===== src/rtl/rom_id_table_loader.sv =====
// rtl/rom_id_table_loader.sv - scans an ID ROM into a local table and answers registered ID lookups
// Scan stops at the sentinel word or when the table is full; lookups only hit once the table is DONE.
module rom_id_table_loader #(
  parameter int                DATA_W   = 16,
  parameter int                ADDR_W   = 3,
  parameter int                DEPTH    = 8,
  parameter int                RD_LAT   = 2,
  parameter logic [DATA_W-1:0] SENTINEL = '0
) (
  input  logic              clk,
  input  logic              rst,
  input  logic [DATA_W-1:0] q,
  output logic [ADDR_W-1:0] address,
  input  logic              start,
  output logic              busy,
  output logic              done,
  output logic [ADDR_W:0]   count,
  input  logic              lookup_valid,
  input  logic [DATA_W-1:0] lookup_id,
  output logic              lookup_hit,
  output logic              lookup_miss,
  output logic [ADDR_W-1:0] lookup_idx
);

  localparam int              LAT_W    = (RD_LAT > 0) ? $clog2(RD_LAT + 1) : 1;
  localparam logic [LAT_W-1:0] LAT_INIT = LAT_W'(RD_LAT);
  localparam logic [ADDR_W:0]  DEPTH_C  = (ADDR_W + 1)'(DEPTH);

  typedef enum logic [1:0] {WAIT, CAPTURE, DONE} state_t;

  state_t            state;
  logic [LAT_W-1:0]  lat_cnt;
  logic [DATA_W-1:0] id_table [DEPTH];

  logic              match_found;
  logic [ADDR_W-1:0] match_idx;

  // Descending scan so the lowest matching index wins.
  always_comb begin
    match_found = 1'b0;
    match_idx   = '0;
    for (int i = DEPTH - 1; i >= 0; i--) begin
      if (((ADDR_W + 1)'(i) < count) && (id_table[i] == lookup_id)) begin
        match_found = 1'b1;
        match_idx   = ADDR_W'(i);
      end
    end
    if (lookup_id == SENTINEL) begin
      match_found = 1'b0;
    end
  end

  always_ff @(posedge clk) begin
    if (!rst) begin
      state       <= WAIT;
      busy        <= 1'b1;
      done        <= 1'b0;
      address     <= '0;
      count       <= '0;
      lat_cnt     <= LAT_INIT;
      lookup_hit  <= 1'b0;
      lookup_miss <= 1'b0;
      lookup_idx  <= '0;
      for (int i = 0; i < DEPTH; i++) begin
        id_table[i] <= SENTINEL;
      end
    end else begin
      // Lookup sees the table as it stood before this edge, even when a reload starts now.
      lookup_hit  <= lookup_valid && (state == DONE) && match_found;
      lookup_miss <= lookup_valid && !((state == DONE) && match_found);
      if (lookup_valid && (state == DONE) && match_found) begin
        lookup_idx <= match_idx;
      end

      case (state)
        WAIT: begin
          if (lat_cnt == '0) begin
            state <= CAPTURE;
          end else begin
            lat_cnt <= lat_cnt - 1'b1;
          end
        end
        CAPTURE: begin
          if (q == SENTINEL) begin
            state <= DONE;
            busy  <= 1'b0;
            done  <= 1'b1;
          end else begin
            id_table[count[ADDR_W-1:0]] <= q;
            count                       <= count + 1'b1;
            if ((count + 1'b1) == DEPTH_C) begin
              state <= DONE;
              busy  <= 1'b0;
              done  <= 1'b1;
            end else begin
              address <= address + 1'b1;
              lat_cnt <= LAT_INIT;
              state   <= WAIT;
            end
          end
        end
        DONE: begin
          if (start) begin
            count   <= '0;
            address <= '0;
            lat_cnt <= LAT_INIT;
            state   <= WAIT;
            busy    <= 1'b1;
            done    <= 1'b0;
            for (int i = 0; i < DEPTH; i++) begin
              id_table[i] <= SENTINEL;
            end
          end
        end
        default: begin
          state   <= WAIT;
          busy    <= 1'b1;
          done    <= 1'b0;
          lat_cnt <= LAT_INIT;
        end
      endcase
    end
  end

endmodule

===== config.mk =====
export PLATFORM = ihp-sg13g2
export DESIGN_NAME = rom_id_table_loader
export DESIGN_NICKNAME = d
export VERILOG_FILES = /design/src/rtl/rom_id_table_loader.sv
export SDC_FILE = /design/constraint.sdc
export NUM_CORES = 1
export LEC_CHECK = 0
export BUFFER_PORTS_ARGS = -buffer_cell sg13g2_buf_4
export CAP_MARGIN = 20
export CORE_MARGIN = 20
export CORE_UTILIZATION = 55
export DETAILED_ROUTE_END_ITERATION = 10
export PLACE_DENSITY = 0.77
export SYNTH_ARGS = -nofsm -noshare
export SYNTH_HDL_FRONTEND = slang
export SYNTH_SLANG_ARGS = --single-unit

===== constraint.sdc =====
create_clock -name clk -period 1.65 [get_ports clk]
set_input_delay 0 -clock clk [delete_from_list [all_inputs] [get_ports clk]]
set_output_delay 0 -clock clk [all_outputs]
set_load 0.01 [all_outputs]

==> impl_metrics.yaml, run 1 <==
pwr:
  p_seq_share_pct: 51.0
  power_density_nw_per_um2: 526
  swShare_pct: 16.8
  ir_drop_uv: 8960
  internal-power_uw: 7930
  p_switching_uw: 1610
  p_clk_share_pct: 43.9
  leakagePower_uw: 0.614
  power_frac_comb_pct: 5.2
die:
  start_util_pct: 57.4
  die_y_um: 205
  coreArea_um2: 26100
  ios: 50
  dieArea_um2: 42100
  tap_cells: 0
  fp.dieW_um: 205
  core.rowCount: 42
grt:
  metal2_usage_pct: 26.0
  globalRoutemetal3Util_pct: 16.9
  busiest_layer: "Metal2"
  grt_max_degree: 17
  use_metal4_pct: 0.305
  grt_pass1_vias: 6567
  antenna_found_initial: 0
  grt_pass1_wl_um: 48800
  grt.total_usage_pct: 10.5
  grt-ovfl-total: 0
yosys:
  synthCells: 830
  yosys-top-cells-area: "dfrbpq_1, xnor2_1, mux2_1"
  ys_seq_area_share_pct: 47.7
  syn_avg_cell_area_um2: 18.1
  synth_seq_cells: 146
  ys_types: 31
  yosysTopAreaCellShare_pct: 47.7
  yosysWarnings: 1
  synthesis.area_um2: 15000
  synth_top_cell_by_area: "dfrbpq_1"
setup_path:
  path_class: "reg2reg"
  start_kind: "register"
  arrival_ps: 1780
  crit_fanout: 8
  critPathRequiredTime_ps: 1890
  slowest_delay_ps: 320
  cp_cell_sequence: "or2_1, o21ai_1, nor4_1, a22oi_1, nand4_1, nand4_1, o21ai_1"
  critPathCaptureType: "register"
  slowest_stage: "nor4_1"
drt:
  via_per_inst: 5.80
  drtIter0Drc: 385
  dr.pass1.iters: 7
  wl_per_cell_um: 29.6
  drtAntennaViolNets: 0
  route.detailed.drc: 0
  drt-total-wl_um: 33000
  vias: 6476
status:
  outcome: "complete, but fails checks"
  failed_checks: "fanout limit"
sta:
  whs_ps: 20.4
  fmax_mhz: 648
  fin_crit_ps: 1540
  slew_headroom_pct: 85.6
  rsz0062_at_grt: "no"
  drv_slew: 0
  setup_viol: 0
  hold_viol_final: 0
  layout_worst_path_cycle_share_pct: 93.5
  fin_ws_ps: 107
  worstMarginPinSlew_ps: 361
  finClkSkew_ps: 5.32
  fin_setup_tns_ps: 0
  drv_fanout: 1
clock_tree:
  root_buffer: "buf_8"
  path_clk_slew_ps: 30
  clk_path_buf_depth: 3
  cts.sinks: 146
  cts_made_buffers: 49
  cts_tree: "built"
  cts_resized: 0
  cts_hold_buf: 7
  clock_latency_ps: 370
  cts_setup_buffers: 0
  cts.htree.levels: 5
placed_design:
  gp_congestion: 0.506
  port_buffers: 49
  dpl.cell_count: 1047
  hpwlAfterDp_um: 25000
  pre_cts_ws_ps: 138
layout:
  drive_gt1_share_pct: 11.5
  n_antenna_cell: 0
  final_cell_mix: "dfrbpq_1, tiehi, xnor2_1, nand2_1, buf_1"
  fin_cells: 1117
  fin_nets: 1141
  fin_util_pct: 69.4
  fillers: 1232
  syn_to_final_growth_pct: 21.1
worst_hold_path:
  hp-class: "in2reg"
job:
  cap_violations: 0
[state kept, by name, summed over array words and instances (netlist names)]
signal	cells
done	1
state	2
lat_cnt	2
lookup_miss	1
busy	1
id_table	128
lookup_idx	3
address	3
count	4
lookup_hit	1
[path summary, 6_finish.rpt]
path	to	depth (start not counted)	slack (ps)	from
min	id_table[4][6]	4	20	q[6]
max	lookup_idx[0]	7	110	count[1]
min reg2reg	lookup_idx[2]	2	290	lookup_idx[2]
max reg2reg	lookup_idx[0]	7	110	count[1]
[metrics by stage]
step                total power (µW)  area (µm²)
floorplan                       5220       16000
global placement                5360       16500
detailed placement              5370       16500
CTS                             9550       18100
global route                    9770       18100
finish                          9540       18100
[layer usage]
metal	part of all wire, %	wire, µm
Metal2	50	16400
Metal3	45	14800
Metal4	5.4	1780
Metal5	0.042	14
[final cells by class]
| cell class | instances | area [µm²] | area share (%) |
|---|---|---|---|
| clock inverters | 14 | 76.2 | 0.420 |
| clock buffers | 49 | 1500 | 8.29 |
| inverters | 22 | 120 | 0.660 |
| repair buffers | 155 | 1660 | 9.13 |
| multi-input cells | 585 | 6580 | 36.3 |
| tie cells | 146 | 1060 | 5.84 |
| flip-flops and latches | 146 | 7150 | 39.4 |
[synthesized netlist by cell type]
master and count:
a21o_1 5, a21oi_1 15, a221oi_1 1, a22oi_1 20
and2_1 73, and3_1 3, buf_1 15, buf_16 4
buf_2 19, buf_4 25, buf_8 13, dfrbpq_1 146
inv_1 22, mux2_1 64, nand2_1 109, nand2_2 1
nand2b_1 10, nand3_1 10, nand4_1 27, nor2_1 13
nor2_2 7, nor2b_1 5, nor3_1 12, nor4_1 12
nor4_2 4, o21ai_1 59, or2_1 5, or4_1 1
tiehi 1, xnor2_1 111, xor2_1 18
[power groups by stage]
stage | clock, µW | combinational (µW) | sequential [µW]
final | 4190 | 492 | 4860
after global routing | 4370 | 532 | 4860
after CTS | 4210 | 481 | 4860
after detailed placement | 0 | 466 | 4900
after global placement | 0 | 464 | 4900
after floorplan | 0 | 326 | 4900
[logic make-up (layout without fill, tap and decap cells)]
family / count (synthesis) / after routing / synth area share (%)
other: 1 / 146 / 0.0484
buffers and inverters: 98 / 240 / 8.35
xor gates and xnor gates: 129 / 129 / 12.5
DFF: 146 / 146 / 47.7
AOI/OAI and AO/OA: 100 / 100 / 6.45
muxes: 64 / 64 / 7.75
and+or+nand+nor: 292 / 292 / 17.2
[worst max-delay path: cells and delay by family (launching register included)]
family / cells / cell delay, ps
compound gates: 3 / 410
flops: 1 / 270
simple gates: 4 / 730
No activity file was read; power rests on OpenSTA's default activity.
==> run 2: changes to the inputs <==
CORE_MARGIN = unset   (was 20)
==> impl_metrics.yaml, run 2 (synthesized netlist as in run 1, its figures left out) <==
drt:
  drtAntennaViolNets: 0
  drt-total-wl_um: 33400
  vias: 6523
  wl_per_cell_um: 29.8
  via_per_inst: 5.81
  route.detailed.drc: 0
  dr.pass1.iters: 5
  wl_metal2_um: 17000
  drtIter0Drc: 421
  route.metal4.wl_um: 1340
  metal3_length_um: 14900
clock_tree:
  cts.htree.levels: 5
  cts_made_buffers: 49
  clock_latency_ps: 380
  cts.sinks: 146
  root_buffer: "buf_8"
  clk_path_buf_depth: 3
  path_clk_slew_ps: 30
  cts_tree: "built"
setup_path:
  reg2regPathDepth: 10
  path_class: "reg2reg"
  start_kind: "register"
  crit_fanout: 8
  slowest_stage: "dfrbpq_1"
  ff2ff_setup_slack_ps: 40
  path_common_cell: "buf_1"
  reg2reg_to: "id_table[5][6]"
  rr_startpoint: "state[0]"
  arrival_ps: 1850
  slowest_delay_ps: 210
  critPathRequiredTime_ps: 1890
  crit_start: "state[0]"
  cp_cell_sequence: "nor2b_1, and2_1, buf_1, nand3_1, buf_1, nor2_2, buf_2, buf_1, nand2_1, o21ai_1"
  critPathCaptureType: "register"
die:
  tap_cells: 0
  ios: 50
  die_y_um: 200
  fp.dieW_um: 200
  coreArea_um2: 26800
  start_util_pct: 56.0
  dieArea_um2: 40000
  core.rowCount: 43
status:
  outcome: "complete, but fails checks"
  failed_checks: "fanout limit"
grt:
  grt_pass1_vias: 6625
  grt_max_degree: 17
  grt-ovfl-total: 0
  metal2_usage_pct: 27.7
  grt_pass1_wl_um: 49500
  globalRoutemetal3Util_pct: 18.2
  busiest_layer: "Metal2"
  grt.total_usage_pct: 11.3
  use_metal4_pct: 0.354
  antenna_found_initial: 0
layout:
  fin_cells: 1122
  drive_gt1_share_pct: 11.9
  regMostFlops: "id_table"
  fin_util_pct: 68.1
  largestRegisters: "id_table (128), count (4)"
  final_common_cell: "tiehi"
  final_cell_mix: "tiehi, dfrbpq_1, xnor2_1, nand2_1, buf_1"
  final_cell_area_um2: 18200
  n_antenna_cell: 0
  largest_register_ff_count: 128
  fin_nets: 1146
  syn_to_final_growth_pct: 21.5
sta:
  fin_ws_ps: 42.0
  drv_slew: 0
  fin_crit_ps: 1610
  slew_headroom_pct: 84.3
  finClkSkew_ps: 5.80
  setup_viol: 0
  layout_worst_path_cycle_share_pct: 97.5
  whs_ps: 24.0
  hold_viol_final: 0
  fmax_mhz: 622
  drv_fanout: 1
  worstMarginPinSlew_ps: 393
worst_hold_path:
  hold_path.startpoint: "q[13]"
  hp-class: "in2reg"
  min_to: "id_table[5][13]"
  hold_depth: 4
placed_design:
  gp_congestion: 0.486
  dpl.cell_count: 1041
  pre_cts_ws_ps: 81.5
  dpl_cell_area_um2: 16400
  port_buffers: 49
  hpwlAfterDp_um: 24900
pwr:
  ir_drop_uv: 8830
  power_density_nw_per_um2: 525
  leakagePower_uw: 0.647
job:
  cap_violations: 0
[run 2: cell types whose count changed in the layout (fill, tap and decap cells not counted), moves of 2 or more]
cell / change
buf_8: -2
buf_4: +2
buf_1: +4
nor4_1: -2
nor4_2: +2
[run 2: worst max-delay path by stage]
stage / cells after the start / slack [ps] / end
CTS: 6 / 70 / busy
global route: 10 / -40 / id_table[5][12]
finish: 10 / 40 / id_table[5][6]
floorplan: 9 / 390 / lookup_idx[0]
detailed placement: 7 / 80 / lookup_idx[0]
global placement: 8 / 120 / lookup_idx[0]
[run 2: power by group]
group,internal (µW),total (µW),switching (µW)
logic,187,489,301
clock network,2900,4210,1310
registers,4840,4870,22.6
[run 2: area by class of cell]
type                    instances  area, µm²
clock buffers                  49       1500
clock inverters                14       76.2
fillers                      1291       8550
inverters                      22        120
multi-input cells             585       6610
flip-flops and latches        146       7150
tie cells                     146       1060
repair buffers                160       1680
[run 2: through the flow]
step,TNS (ps),power (µW)
global route,-248,9780
floorplan,0,5220
CTS,0,9560
finish,0,9560
detailed placement,0,5360
global placement,0,5360
[run 2: worst max-delay path, delay by kind of cell, from the launching register on]
kind / cells / cell delay, ps
AO/OA/AOI/OAI: 1 / 60
buffers and inverters: 4 / 530
flip-flops: 1 / 210
AND/OR/NAND/NOR: 5 / 680
[run 2: per-layer routing]
metal | vias up | part of all wire (%)
Metal2 | 3039 | 51
Metal3 | 180 | 45
Metal5 | - | 0.25
Metal4 | 11 | 4.0
Metal1 | 3293 | -
[run 2: what timing repair did]
item / in CTS / in global routing
setup buffers: 0 / 10
gates resized for setup: 0 / 5
endpoints found under the setup margin: 0 / 21
endpoints found under the hold margin: 25 / 0
hold buffers: 8 / 0
==> run 3: changes to the inputs <==
CELL_PAD_IN_SITES_DETAIL_PLACEMENT = 0   (was unset)
CELL_PAD_IN_SITES_GLOBAL_PLACEMENT = 1   (was unset)
CORE_UTILIZATION = 50   (was 55)
PLACE_DENSITY = 0.84   (was 0.77)
==> impl_metrics.yaml, run 3 (synthesized netlist as in run 1, its figures left out) <==
pwr:
  p_switching_uw: 1600
  swShare_pct: 16.8
  internal-power_uw: 7930
  p_total_uw: 9530
  power_density_nw_per_um2: 525
  p_seq_share_pct: 51.0
  leakagePower_uw: 0.812
  ir_drop_uv: 18400
  power_frac_comb_pct: 5.1
  p_clk_share_pct: 43.9
layout:
  largest_register_ff_count: 128
  fin_cells: 1119
  fin_nets: 1143
  largestRegisters: "id_table (128), count (4)"
  n_antenna_cell: 0
  syn_to_final_growth_pct: 21.0
  final_cell_mix: "dfrbpq_1, tiehi, xnor2_1, nand2_1, buf_1"
  fin_util_pct: 61.7
  regMostFlops: "id_table"
  drive_gt1_share_pct: 11.8
drt:
  drtIter0Drc: 324
  drtAntennaViolNets: 0
  dr.pass1.iters: 5
  drt-total-wl_um: 32700
  wl_per_cell_um: 29.2
  via_per_inst: 5.70
  vias: 6377
  route.detailed.drc: 0
sta:
  worstMarginPinSlew_ps: 337
  rsz0062_at_grt: "no"
  setup_viol: 0
  whs_ps: 8.22
  fin_setup_tns_ps: 0
  slew_headroom_pct: 86.5
  fin_crit_ps: 1510
  fmax_mhz: 662
  drv_slew: 0
  hold_viol_final: 0
  finClkSkew_ps: 5.42
  drv_fanout: 1
  layout_worst_path_cycle_share_pct: 91.6
placed_design:
  hpwlAfterDp_um: 25000
  gp_congestion: 0.495
  dpl.cell_count: 1046
  port_buffers: 49
clock_tree:
  cts.sinks: 146
  cts.htree.levels: 5
  cts_made_buffers: 49
  cts_tree: "built"
  clock_latency_ps: 370
  root_buffer: "buf_8"
  path_clk_slew_ps: 20
  clk_path_buf_depth: 3
grt:
  grt_max_degree: 17
  grt_pass1_wl_um: 48600
  grt.total_usage_pct: 10.3
  grt-ovfl-total: 0
  grt_pass1_vias: 6604
  antenna_found_initial: 0
job:
  cap_violations: 0
die:
  ios: 50
  dieArea_um2: 43300
  coreArea_um2: 29400
  die_y_um: 208
  core.rowCount: 45
  tap_cells: 0
  start_util_pct: 51.0
  fp.dieW_um: 208
worst_hold_path:
  hp-class: "in2reg"
  min_to: "id_table[6][12]"
  hold_path.startpoint: "q[12]"
  hold_depth: 4
setup_path:
  path_class: "reg2reg"
  critPathCaptureType: "register"
  rr_startpoint: "state[0]"
  crit_fanout: 7
  reg2regPathDepth: 7
  ff2ff_setup_slack_ps: 140
  critPathRequiredTime_ps: 1890
  arrival_ps: 1750
  reg2reg_to: "id_table[3][3]"
  start_kind: "register"
status:
  outcome: "complete, but fails checks"
  failed_checks: "fanout limit"
-- run 3: worst max-delay path, stage by stage (launching register included) --
cell and delay [ps]:
dfrbpq_1 210, nor2b_1 170, and2_1 170, nand2_2 70
or2_1 180, nor2_2 200, buf_4 210, mux2_1 180
-- run 3: how the worst max path moves through the flow --
| stage | from | end | slack (ps) |
|---|---|---|---|
| finish | state[0] | id_table[3][3] | 140 |
| global route | state[0] | id_table[5][13] | 6 |
| detailed placement | q[10] | id_table[2][4] | 80 |
| global placement | q[10] | id_table[2][10] | 100 |
| floorplan | count[2] | lookup_idx[0] | 390 |
| CTS | state[0] | id_table[6][3] | 120 |
-- run 3: metal layers --
layer	wire length (µm)	vias up	part of all wire, %	GRT usage (%)
Metal3	14000	142	43	16.1
Metal1	-	3288	-	-
Metal4	1190	4	3.6	0.215
Metal5	21	-	0.064	0
Metal2	17500	2943	53	26.0
-- run 3: cell type report --
cell class | instances | area [µm²]
fillers | 1528 | 11200
flip-flops and latches | 146 | 7150
multi-input cells | 585 | 6590
repair buffers | 157 | 1640
clock buffers | 49 | 1500
tie cells | 146 | 1060
inverters | 22 | 120
clock inverters | 14 | 76.2
-- run 3: repair_timing --
item / 4_1_cts / 5_1_grt
gates resized for setup: 0 / 1
hold buffers: 6 / 0
setup endpoints to repair: 0 / 13
endpoints found under the hold margin: 20 / 0
setup buffers: 0 / 4
-- run 3: power groups by stage --
| stage | clock network (µW) | logic (µW) | registers (µW) |
|---|---|---|---|
| after global routing | 4370 | 534 | 4860 |
| after global placement | 0 | 472 | 4900 |
| after detailed placement | 0 | 471 | 4900 |
| final | 4180 | 490 | 4860 |
| after CTS | 4210 | 482 | 4860 |
| after floorplan | 0 | 326 | 4900 |
-- run 3: through the flow --
stage                     instance area (µm²)  setup WS, ps
final                                   18100           139
after global routing                    18100          6.03
after CTS                               18100           123
after detailed placement                16400          83.2
after global placement                  16400          97.9
after floorplan                         16000           387
